### src/rtl/pipe_hazard_unit.sv
// pipe_hazard_unit: load-use stall, branch flush and EX forwarding selects over a DEPTH-entry writer table.
// Define HAZARD_FWD_EN for forwarding; otherwise the unit interlocks on every in-flight writer before WB.
module pipe_hazard_unit #(
  parameter int AW = 5,
  parameter int DEPTH = 3,
  parameter int LOAD_STAGE = 3,
  parameter int CNT_W = 16,
  localparam int FW = (DEPTH > 2) ? $clog2(DEPTH) : 1
) (
  input  logic             clk,
  input  logic             rst,
  input  logic             pipe_en,
  input  logic             id_valid,
  input  logic [AW-1:0]    id_rs,
  input  logic [AW-1:0]    id_rt,
  input  logic             id_use_rs,
  input  logic             id_use_rt,
  input  logic             id_wr_en,
  input  logic [AW-1:0]    id_wr_addr,
  input  logic             id_is_load,
  input  logic             ex_branch_taken,
  output logic             stall,
  output logic             flush,
  output logic [FW-1:0]    fwd_a,
  output logic [FW-1:0]    fwd_b,
  output logic [CNT_W-1:0] stall_cnt
);
  typedef struct packed {
    logic          v;
    logic          we;
    logic [AW-1:0] wa;
    logic          ld;
    logic [AW-1:0] rs;
    logic [AW-1:0] rt;
    logic          urs;
    logic          urt;
  } ent_t;
`ifdef HAZARD_FWD_EN
  localparam int   LU = LOAD_STAGE - 2;
  localparam logic LD_ONLY = 1'b1;
`else
  localparam int   LU = DEPTH - 1;
  localparam logic LD_ONLY = 1'b0;
`endif
  ent_t             tab_q [1:DEPTH];
  ent_t             in_d;
  logic [CNT_W-1:0] cnt_q, cnt_d;
  logic             ca, cb;
  function automatic logic hit(input ent_t e, input logic [AW-1:0] r);
    return e.v && e.we && (e.wa == r) && (r != '0);
  endfunction
  // Descending scans so the youngest (lowest s) match is the one that sticks.
  always_comb begin
    ca = 1'b0;
    cb = 1'b0;
    fwd_a = '0;
    fwd_b = '0;
    for (int s = DEPTH; s >= 1; s--) begin
      if (id_use_rs && hit(tab_q[s], id_rs)) ca = (tab_q[s].ld || !LD_ONLY) && (s <= LU);
      if (id_use_rt && hit(tab_q[s], id_rt)) cb = (tab_q[s].ld || !LD_ONLY) && (s <= LU);
    end
`ifdef HAZARD_FWD_EN
    for (int s = DEPTH; s >= 2; s--) begin
      if (tab_q[1].v && tab_q[1].urs && hit(tab_q[s], tab_q[1].rs)) fwd_a = FW'(s - 1);
      if (tab_q[1].v && tab_q[1].urt && hit(tab_q[s], tab_q[1].rt)) fwd_b = FW'(s - 1);
    end
`endif
    flush = pipe_en && ex_branch_taken;
    stall = pipe_en && !ex_branch_taken && (ca || cb);
    in_d = (id_valid && !stall && !flush) ?
           ent_t'{1'b1, id_wr_en, id_wr_addr, id_is_load, id_rs, id_rt, id_use_rs, id_use_rt} : '0;
    cnt_d = (stall && !(&cnt_q)) ? cnt_q + 1'b1 : cnt_q;
  end
  always_ff @(posedge clk or posedge rst) begin
    if (rst) begin
      for (int s = 1; s <= DEPTH; s++) tab_q[s] <= '0;
      cnt_q <= '0;
    end else if (pipe_en) begin
      tab_q[1] <= in_d;
      for (int s = 2; s <= DEPTH; s++) tab_q[s] <= tab_q[s-1];
      cnt_q <= cnt_d;
    end
  end
  assign stall_cnt = cnt_q;
endmodule

### config.mk
export PLATFORM = ihp-sg13g2
export DESIGN_NAME = pipe_hazard_unit
export DESIGN_NICKNAME = d
export VERILOG_FILES = /design/src/rtl/pipe_hazard_unit.sv
export SDC_FILE = /design/constraint.sdc
export NUM_CORES = 1
export LEC_CHECK = 0
export ABC_AREA = 1
export BUFFER_PORTS_ARGS = -buffer_cell sg13g2_buf_2
export CAP_MARGIN = 20
export CORE_ASPECT_RATIO = 1.25
export CORE_MARGIN = 20
export CORE_UTILIZATION = 54
export CTS_CLUSTER_DIAMETER = 30
export DETAILED_ROUTE_END_ITERATION = 16
export PLACE_DENSITY_LB_ADDON = 0.12
export SETUP_SLACK_MARGIN = 0.15
export SYNTH_ARGS = -nofsm -noshare
export SYNTH_HDL_FRONTEND = slang
export SYNTH_SLANG_ARGS = --single-unit
### constraint.sdc
create_clock -name clk -period 1.6 [get_ports clk]
set_input_delay 0.24 -clock clk [delete_from_list [all_inputs] [get_ports clk]]
set_output_delay 0.24 -clock clk [all_outputs]
set_load 0.01 [all_outputs]
* Word-level counts from Yosys, hierarchy flattened
Cells that the tools add are included.
** Word-level totals
- Output and inout bits :: 22
- Input port bits :: 24
- Register bits after elaboration :: 30
- Word-level logic and storage cells :: 46
** Operators by class
- $add $sub $neg :: 1
- Reduce and logical (&&, ||, !) cells :: 29
- Equal/unequal tests :: 4
- Multiplexer cells :: 5
** Operator list (number)
- $eq A5 B5 Y1 :: 4
- $logic_and A1 B1 Y1 :: 20
- $mux W20 :: 1
- $add A16 B1 Y16 const B :: 1
- $reduce_and A16 Y1 :: 1
- $reduce_bool A5 Y1 :: 2
- $logic_not A1 Y1 :: 4
- $mux W1 :: 4
- $reduce_and A2 Y1 :: 1
- $logic_or A1 B1 Y1 :: 1

* Depth between registers and ports, before layout
Gate-level depths: netlist of the first run.
- Depth after elaboration :: 12
- Mapped depth :: 13
- Depth with buffers taken out :: 13

* Worst setup path before layout of the first run
OpenSTA, ideal clock, no wires.
- Path type :: register to register
- From :: register cnt_q[0], in the netlist stall_cnt[0]
- To :: register cnt_q[4], in the netlist stall_cnt[4]
- Stages on the path, launching flop included :: 12
- Setup time :: 0.120 ns
- Arrival :: 1.408 ns
- Period minus slack after synthesis :: 1.528 ns
- Required time :: 1.480 ns
- Slack :: 0.072 ns
- Path buffers :: 2
- Cell sequence :: dfrbpq_1 nand2_2 nor3_2 nand4_1 nor3_2 nand4_1 nor3_2 nand3_1 buf_4 buf_8 nand3_1 nand2_1
** On the way
- Longest elaborated chain between the ends :: 4
- Elaborated cells between the ends (all ways) :: 5
- Those cells by class :: 1 x add/sub; 4 x reduce/logical
** RTL lines
- start: declaration :: line 47 : logic [CNT_W-1:0] cnt_q, cnt_d;
- start signal: assignment :: line 81 : cnt_q <= cnt_d;
- branches (longest 4 deep; another with $add A16 B1 Y16)
Parallel ways; which one is timed is not known.
A chain may end at the register's enable or synchronous reset.

* Worst setup path after layout of the first run
- From :: register cnt_q[2], in the netlist stall_cnt[2]
- To :: register cnt_q[2], in the netlist stall_cnt[2]
The elaborated chain is that of the path after synthesis.

==> flow_summary.json, run 1 <==
{
  "crit_family": "buffers and inverters",
  "period_share_pct": 98.0,
  "drtAntennaViolNets": 0,
  "synth_comb_area_leader": "simple AND/OR/NAND/NOR gates",
  "die-area_um2": 13700,
  "clockBufferDepth": 2,
  "ios": 46,
  "slowest_delay_ns": 0.21,
  "critPathMaxFanout": 3,
  "die_x_um": 109,
  "clock_sinks": 30,
  "critPathLaunchType": "flip-flop",
  "postCtsHoldBufs": 0,
  "wl_um": 7070,
  "drt-pass1-iter-count": 4,
  "cp_data_required_time_ns": 1.70,
  "yosysSeqAreaShare_pct": 46.0,
  "tightest_slew_ns": 0.310,
  "critPathArrivalTime_ns": 1.67,
  "rsz0062_at_grt": "true",
  "drc": 0,
  "status": "complete, no violations",
  "synth-compound-area-share_pct": 6.19,
  "grt_max_degree": 9,
  "clk_pin_slew_ns": 0.04,
  "critPathKind": "reg2reg",
  "hold_viol": 0,
  "drv_cap": 0,
  "clock_latency_ns": 0.22,
  "track_usage_pct": 6.77,
  "cp_slowest_cell": "dfrbpq_2",
  "dr_wl_metal3_um": 2520,
  "ys_ff_latch": 30,
  "start_util_pct": 56.0,
  "coreArea_um2": 5710,
  "synth_xor_area_share_pct": 9.09,
  "syn_inst": 228,
  "port_buffers": 40,
  "synth.distinct_cells": 26,
  "hold_class": "in2reg",
  "via_count": 1728,
  "die_y_um": 126,
  "dp_hpwl_um": 4910,
  "rows": 22,
  "drt-wirelength-per-cell_um": 21.4,
  "grt_pass1_wl_um": 10200,
  "syn_area_um2": 3200,
  "avgViaCountPerCell": 5.22,
  "cts-root-buf": "buf_4",
  "cts_htree_levels": 3,
  "drv_fanout": 0,
  "fin_util_pct": 76.3,
  "wl_metal2_um": 4350,
  "antenna_cells": 0,
  "syn2layout_area_growth_pct": 36.3,
  "cts_tree": "done",
  "synth_ff_type": "dfrbpq_1",
  "cts_buffers": 9,
  "nets": 351,
  "grt_pass1_vias": 1652,
  "fin_crit_ns": 1.57,
  "synth-simple-area-share_pct": 29.8,
  "finalSetupViolations": 0,
  "ys.warnings.count": 1,
  "num-fill-cells": 269,
  "maxClockFrequency_mhz": 638,
  "tap_cells": 0,
  "hold_slack_ns": 0.185,
  "muxShareOfSynthArea_pct": 0.568,
  "drv_slew": 0,
  "path_buf_inv": 17,
  "cpMostUsedCell": "buf_1",
  "gp_congestion": 0.536,
  "ir_drop_mv": 4.26,
  "drive_gt1_share_pct": 34.4,
  "p_leak_nw": 111,
  "route.metal4.wl_um": 201,
  "grt_overflow": 0,
  "skew_ns": 0.00598,
  "synth.avg_cell_area_um2": 14.0,
  "drtIter0Drc": 102,
  "relSlewSlack_pct": 87.6,
  "antenna_found_initial": 0,
  "cp-end-kind": "flip-flop",
  "worstPathCellList": "buf_1 -> buf_1 -> buf_1 -> buf_1 -> buf_1 -> buf_1 -> buf_1 -> buf_1 -> buf_1 -> buf_1 -> buf_1 -> buf_1 -> buf_1 -> buf_1 -> buf_1 -> buf_1 -> buf_1 -> nand2_1 -> nand2_1",
  "highest_layer": "Metal4",
  "power_density_nw_per_um2": 371
}
[stage by stage]
| stage | power, mW | setup slack (ns) | instance area (um^2) | std cells | TNS (ns) |
|---|---|---|---|---|---|
| after floorplan | 1.13 | 0.113 | 3220 | 231 | 0 |
| after global placement | 1.18 | 0.0795 | 3700 | 283 | 0 |
| after detailed placement | 1.18 | 0.0912 | 3700 | 283 | 0 |
| after CTS | 1.61 | 0.0995 | 4010 | 307 | 0 |
| after global routing | 1.67 | -0.0823 | 4360 | 331 | -0.0844 |
| final | 1.62 | 0.0328 | 4360 | 331 | 0 |
[Yosys cell counts (2+ instances only)]
library cell  count  area share (%)
dfrbpq_1         30              46
nor2b_1           3            0.85
o21ai_1          13             3.7
inv_1            28             4.8
xor2_1           10             4.5
nand2_1          56              13
nor3_1            6             1.7
nand2_2           2            0.68
nand4_1           4             1.4
nand3_1          19             5.4
xnor2_1          10             4.5
a21oi_1           5             1.4
a22oi_1           2            0.68
nor2_1           20             4.5
buf_1             6             1.4
nor4_1            2            0.68
nor3_2            3             1.5
[cells in the final DEF (no fill, tap or decap), types with 2 or more instances in the layout]
cell,n
a21oi_1,3
a21oi_2,2
a22oi_1,2
buf_1,46
buf_2,43
buf_4,11
buf_8,7
dfrbpq_1,19
dfrbpq_2,11
inv_1,27
inv_2,3
nand2_1,33
nand2_2,25
nand3_1,19
nand4_1,4
nor2_1,17
nor2_2,3
nor2b_1,3
nor3_1,2
nor3_2,7
nor4_1,2
o21ai_1,13
tielo,4
xnor2_1,10
xor2_1,10
[state kept, by name, summed over array words and instances (netlist names)]
register   flops
stall_cnt     16
tab_q         14
[worst register-to-register path, stage delays in order (launching register included)]
cell      delay (ns)
dfrbpq_2        0.21
buf_1           0.07
buf_1           0.07
buf_1           0.07
buf_1           0.06
buf_1           0.07
buf_1           0.07
buf_1           0.07
buf_1           0.07
buf_1           0.07
buf_1           0.07
buf_1           0.06
buf_1           0.07
buf_1           0.08
buf_1           0.07
buf_1           0.06
buf_1           0.06
buf_1           0.06
nand2_1         0.05
nand2_1         0.03
[cells by family (layout without fill, tap and decap cells)]
kind of cell | after synthesis | count (layout)
DFF | 30 | 30
xor gates and xnor gates | 20 | 20
and+or+nand+nor | 116 | 116
buffers and inverters | 39 | 139
other | 1 | 4
muxes | 1 | 1
AOI/OAI and AO/OA | 21 | 21
[final cells by class]
class / count / area [um^2] / share of cell area [%]
multi-input combinational: 158 / 1590 / 36.5
sequential: 30 / 1490 / 34.2
timing repair buffer: 94 / 889 / 20.4
inverter: 30 / 187 / 4.29
clock buffer: 13 / 160 / 3.67
tie: 4 / 29.0 / 0.666
clock inverter: 2 / 10.9 / 0.250
[final timing paths]
check | start | to | slack (ns) | cells after the start
worst max register to register | stall_cnt[2]$_DFFE_PP0P_ | stall_cnt[2]$_DFFE_PP0P_ | 0.03 | 19
worst min-delay path | id_wr_addr[3] | tab_q[56]$_DFFE_PP0P_ | 0.19 | 3
max in group asynchronous | rst | stall_cnt[1]$_DFFE_PP0P_ | 0.86 | 4
min in group asynchronous | rst | stall_cnt[13]$_DFFE_PP0P_ | 0.29 | 2
worst min register to register | stall_cnt[8]$_DFFE_PP0P_ | stall_cnt[8]$_DFFE_PP0P_ | 0.30 | 2
worst max-delay path | stall_cnt[2]$_DFFE_PP0P_ | stall_cnt[2]$_DFFE_PP0P_ | 0.03 | 19
[timing repair]
item | 4_1_cts | 5_1_grt
setup endpoints to repair | 16 | 17
pin swaps | 4 | 13
setup buffers | 9 | 24
gates resized for setup | 18 | 39
[layer usage]
metal	global-route usage, %	vias to the layer above
Metal2	19.5	747
Metal3	8.87	38
Metal4	0.288	0
Metal1	-	943
Metal5	0	-
[power breakdown]
group | switching (mW) | total, mW | internal [mW]
registers | 0.0163 | 1.07 | 1.05
logic | 0.0656 | 0.121 | 0.0553
clock network | 0.192 | 0.429 | 0.237
No activity file was read; power rests on OpenSTA's default activity.
==> run 2: changes to the inputs <==
--- a/config.mk
+++ b/config.mk
@@ -14,6 +14,7 @@
 export CTS_CLUSTER_DIAMETER = 30
 export DETAILED_ROUTE_END_ITERATION = 16
 export PLACE_DENSITY_LB_ADDON = 0.12
+export RECOVER_POWER = 50
 export SETUP_SLACK_MARGIN = 0.15
 export SYNTH_ARGS = -nofsm -noshare
 export SYNTH_HDL_FRONTEND = slang
==> flow_summary.json, run 2 (same netlist as run 1, synthesis figures left out) <==
{
  "dp_hpwl_um": 4910,
  "p_leak_nw": 110,
  "layout_common_cells": "buf_1 (50), buf_2 (39), nand2_1 (33)",
  "cts-root-buf": "buf_4",
  "rows": 22,
  "port_buffers": 40,
  "finalSetupViolations": 0,
  "drive_gt1_share_pct": 33.2,
  "drv_cap": 0,
  "period_share_pct": 98.0,
  "cts_htree_levels": 3,
  "drt-wirelength-per-cell_um": 21.4,
  "tightest_slew_ns": 0.312,
  "antenna_cells": 0,
  "power_mw": 1.62,
  "power_density_nw_per_um2": 372,
  "clock_sinks": 30,
  "die_x_um": 109,
  "cp_data_required_time_ns": 1.70,
  "avgViaCountPerCell": 5.20,
  "cp_slowest_cell": "dfrbpq_2",
  "hold_viol": 0,
  "grt_max_degree": 9,
  "nets": 351,
  "cp-end-kind": "flip-flop",
  "grt_pass1_vias": 1652,
  "die_y_um": 126,
  "grt_overflow": 0,
  "coreArea_um2": 5710,
  "fin_crit_ns": 1.57,
  "final_common_cell": "buf_1",
  "skew_ns": 0.00598,
  "relSlewSlack_pct": 87.6,
  "start_util_pct": 56.0,
  "drtAntennaViolNets": 0,
  "worstPathCellList": "buf_1 -> buf_1 -> buf_1 -> buf_1 -> buf_1 -> buf_1 -> buf_1 -> buf_1 -> buf_1 -> buf_1 -> buf_1 -> buf_1 -> buf_1 -> buf_1 -> buf_1 -> buf_1 -> buf_1 -> nand2_1 -> nand2_1",
  "cpMostUsedCell": "buf_1",
  "num-fill-cells": 272,
  "via_count": 1722,
  "stdcell_count": 331,
  "gp_congestion": 0.536,
  "cts_buffers": 9,
  "drv_fanout": 0,
  "maxClockFrequency_mhz": 638,
  "drtIter0Drc": 100,
  "hold_slack_ns": 0.185,
  "fin_ws_ns": 0.0327,
  "clock_latency_ns": 0.22,
  "grt_pass1_wl_um": 10200,
  "drt-pass1-iter-count": 4,
  "dp.cells": 283,
  "critPathMaxFanout": 3,
  "wl_um": 7080,
  "track_usage_pct": 6.77,
  "critPathArrivalTime_ns": 1.67,
  "ir_drop_mv": 4.07,
  "ios": 46,
  "clk_pin_slew_ns": 0.04,
  "critPathKind": "reg2reg",
  "rsz0062_at_grt": "true",
  "die-area_um2": 13700,
  "cts_tree": "done",
  "status": "complete, no violations",
  "clockBufferDepth": 2,
  "hold_class": "in2reg",
  "tap_cells": 0,
  "dp_slack_ns": 0.0912,
  "syn2layout_area_growth_pct": 36.1,
  "drv_slew": 0,
  "antenna_found_initial": 0,
  "postCtsHoldBufs": 0,
  "largest_reg_flops": 16,
  "drc": 0,
  "slowest_delay_ns": 0.21,
  "critPathLaunchType": "flip-flop"
}
==> run 2: changes by cell type in the layout (fill, tap and decap cells not counted) <==
cell and delta:
buf_1 +4, buf_2 -4
==> run 2: layer usage <==
layer	share of wire (%)	track usage, %	wire length [um]	vias up
Metal4	2.7	0.288	188	0
Metal3	36	8.87	2520	34
Metal5	0	0	0	-
Metal2	62	19.5	4370	744
Metal1	-	-	-	944
==> run 2: area by class of cell <==
type                       count  area, um^2  share of cell area, %
clock buffer                  13         160                   3.67
tie                            4        29.0                  0.668
clock inverter                 2        10.9                  0.250
inverter                      30         187                   4.30
timing repair buffer          94         882                   20.3
sequential                    30        1490                   34.3
multi-input combinational    158        1590                   36.6
==> run 2: metrics by stage <==
step	util, %	area, um^2	TNS (ns)
4_1_cts	70.2	4010	0
2_1_floorplan	-	3220	0
5_1_grt	76.2	4350	-0.0852
6_report	76.2	4350	0
3_5_place_dp	64.8	3700	0
3_3_place_gp	64.8	3700	0
==> run 2: final timing paths <==
path                                               start                        end  slack, ns  cells after the start
worst max register to register  stall_cnt[2]$_DFFE_PP0P_   stall_cnt[2]$_DFFE_PP0P_       0.03                     19
min in group asynchronous                            rst  stall_cnt[13]$_DFFE_PP0P_       0.29                      2
worst max-delay path            stall_cnt[2]$_DFFE_PP0P_   stall_cnt[2]$_DFFE_PP0P_       0.03                     19
worst min-delay path                       id_wr_addr[3]      tab_q[56]$_DFFE_PP0P_       0.19                      3
max in group asynchronous                            rst   stall_cnt[1]$_DFFE_PP0P_       0.86                      4
worst min register to register  stall_cnt[8]$_DFFE_PP0P_   stall_cnt[8]$_DFFE_PP0P_       0.30                      2
==> run 2: report_power, final <==
group | switching (mW) | internal, mW | total [mW]
sequential | 0.0163 | 1.05 | 1.07
clock | 0.192 | 0.237 | 0.429
combinational | 0.0656 | 0.0548 | 0.120
==> run 2: timing repair <==
action | 4_1_cts | 5_1_grt
setup endpoints to repair | 16 | 17
gates resized for setup | 18 | 39
setup buffers | 9 | 24
pin swaps | 4 | 13
==> run 2: worst max-delay path: cells and delay by family (launching register included) <==
kind	cells	cell delay [ns]
AND/OR/NAND/NOR	2	0.08
flip-flops	1	0.21
buffers and inverters	17	1.15
==> run 3: changes to the inputs <==
--- a/config.mk
+++ b/config.mk
@@ -10,9 +10,11 @@
 export CAP_MARGIN = 20
 export CORE_ASPECT_RATIO = 1.25
 export CORE_MARGIN = 20
-export CORE_UTILIZATION = 54
+export CORE_UTILIZATION = 55
+export CTS_BUF_LIST = sg13g2_buf_2
 export CTS_CLUSTER_DIAMETER = 30
 export DETAILED_ROUTE_END_ITERATION = 16
+export HOLD_SLACK_MARGIN = 0.02
 export PLACE_DENSITY_LB_ADDON = 0.12
 export RECOVER_POWER = 50
 export SETUP_SLACK_MARGIN = 0.15
==> flow_summary.json, run 3 (same netlist as run 1, synthesis figures left out) <==
{
  "status": "complete, but fails checks",
  "dp_hpwl_um": 4740,
  "r2r_slack_ns": -0.09,
  "hold_depth": 3,
  "cts_htree_levels": 3,
  "via_count": 1832,
  "num-fill-cells": 223,
  "start_util_pct": 59.5,
  "cp_slowest_cell": "dfrbpq_2",
  "ios": 46,
  "die_y_um": 125,
  "worstPathCellList": "nand2_2 -> buf_1 -> buf_1 -> buf_1 -> buf_2 -> buf_2 -> buf_1 -> buf_1 -> buf_1 -> buf_1 -> buf_1 -> buf_1 -> buf_1 -> buf_1 -> buf_2 -> o21ai_1 -> nor2b_2 -> nand3_1 -> nand2_1",
  "period_share_pct": 105,
  "drt-pass1-iter-count": 4,
  "ir_drop_mv": 4.39,
  "power_density_nw_per_um2": 363,
  "regToRegEndpoint": "stall_cnt[3]$_DFFE_PP0P_",
  "grt_pass1_wl_um": 11000,
  "cp_data_required_time_ns": 1.73,
  "layout_common_cells": "buf_2 (60), buf_1 (38), inv_1 (30), nand2_1 (30), nand2_2 (28)",
  "fin_crit_ns": 1.69,
  "grt_max_degree": 9,
  "drtAntennaViolNets": 0,
  "wl_um": 7390,
  "hold_class": "in2reg",
  "drv_slew": 0,
  "drv_cap": 0,
  "hold_end": "tab_q[58]$_DFFE_PP0P_",
  "clockBufferDepth": 2,
  "final_common_cell": "buf_2",
  "drive_gt1_share_pct": 35.9,
  "r2r_start": "stall_cnt[1]$_DFFE_PP0P_",
  "cts-root-buf": "buf_2",
  "antenna_found_initial": 0,
  "grt.metal4_usage_pct": 0.430,
  "grt_overflow": 0,
  "grt_busiest_layer": "Metal2",
  "tightest_slew_ns": 0.304,
  "syn2layout_area_growth_pct": 33.4,
  "tap_cells": 0,
  "rr_worst_depth": 19,
  "seq_area_um2": 1480,
  "critPathArrivalTime_ns": 1.82,
  "nets": 348,
  "grt_pass1_vias": 1723,
  "drc": 0,
  "grt_use_metal3_pct": 9.30,
  "rows": 21,
  "largest_reg_flops": 16,
  "relSlewSlack_pct": 87.9,
  "fin_ws_ns": -0.0857,
  "critPathLaunchType": "flip-flop",
  "rsz0062_at_grt": "true",
  "clock_sinks": 30,
  "critPathKind": "reg2reg",
  "die-area_um2": 13500,
  "dp.cells": 278,
  "violations": "setup timing",
  "cts_buffers": 9,
  "slowest_delay_ns": 0.20,
  "skew_ns": 0.0126,
  "fin_util_pct": 79.3,
  "cp-end-kind": "flip-flop",
  "postCtsHoldBufs": 0,
  "clk_pin_slew_ns": 0.06,
  "critPathMaxFanout": 2,
  "hold_path.startpoint": "id_wr_en",
  "drt-wirelength-per-cell_um": 22.5,
  "clock_latency_ns": 0.25,
  "finalSetupViolations": 10,
  "cpMostUsedCell": "buf_1",
  "hold_viol": 0,
  "avgViaCountPerCell": 5.57,
  "antenna_cells": 0,
  "track_usage_pct": 7.39,
  "cts_tree": "done",
  "p_leak_nw": 97.9,
  "maxClockFrequency_mhz": 593,
  "port_buffers": 40,
  "multi_input_area_um2": 1600,
  "die_x_um": 108,
  "drv_fanout": 0,
  "drtIter0Drc": 115,
  "use_metal2_pct": 21.7,
  "stdcell_count": 329,
  "coreArea_um2": 5370,
  "gp_congestion": 0.516
}
-- run 3: cell types whose count changed in the layout (fill, tap and decap cells not counted), moves of 2 or more --
cell      before  now
buf_1         50   38
buf_8          7    4
nand2_2       25   28
buf_2         39   60
buf_4         11    3
dfrbpq_1      19   22
inv_2          3    1
nand2_1       33   30
dfrbpq_2      11    8
inv_1         27   30
-- run 3: layer usage --
layer	share of wire [%]	routed length, um
Metal4	5.4	396
Metal2	57	4220
Metal5	0	0
Metal3	38	2770
-- run 3: worst max path at each step --
| stage | from | end | slack (ns) | cells after the start |
|---|---|---|---|---|
| global route | stall_cnt[1]$_DFFE_PP0P_ | stall_cnt[3]$_DFFE_PP0P_ | -0.18 | 19 |
| CTS | tab_q[39]$_DFFE_PP0P_ | stall | 0.06 | 12 |
| floorplan | stall_cnt[0]$_DFFE_PP0P_ | stall_cnt[4]$_DFFE_PP0P_ | 0.11 | 11 |
| detailed placement | stall_cnt[1]$_DFFE_PP0P_ | stall_cnt[5]$_DFFE_PP0P_ | -0.002 | 12 |
| global placement | stall_cnt[0]$_DFFE_PP0P_ | stall_cnt[5]$_DFFE_PP0P_ | 0.02 | 12 |
| finish | stall_cnt[1]$_DFFE_PP0P_ | stall_cnt[3]$_DFFE_PP0P_ | -0.09 | 19 |
-- run 3: layout make-up --
cell class                 instances  area share, %
clock buffer                      14           2.98
clock inverter                     2          0.255
inverter                          30           4.17
multi-input combinational        158           37.6
sequential                        30           34.8
tie                                4          0.681
timing repair buffer              91           19.5
-- run 3: power breakdown --
group | total (mW) | internal (mW) | switching [mW]
sequential | 1.06 | 1.04 | 0.0144
combinational | 0.116 | 0.0513 | 0.0649
clock | 0.371 | 0.173 | 0.198
-- run 3: worst max-delay path, delay by kind of cell (launching register included) --
kind            cells  cell delay, ns
simple gates        4            0.28
flops               1            0.20
buf+inv            14            0.98
compound gates      1            0.10
-- run 3: what timing repair did --
item                       in CTS  in global routing
setup endpoints to repair      17                 17
resized for setup              29                 31
setup buffers                  29                  6
pin swaps                       9                 24
-- run 3: metrics by stage --
stage               worst slack [ns]   TNS, ns  hold WS (ns)  cell area (um^2)  power (mW)
floorplan                      0.113         0         0.275              3220        1.13
global placement              0.0248         0         0.286              3630        1.17
detailed placement          -0.00202  -0.00202         0.292              3630        1.18
CTS                           0.0625         0         0.148              4120        1.54
global route                  -0.182     -1.33         0.143              4260        1.60
finish                       -0.0857    -0.364         0.156              4260        1.55
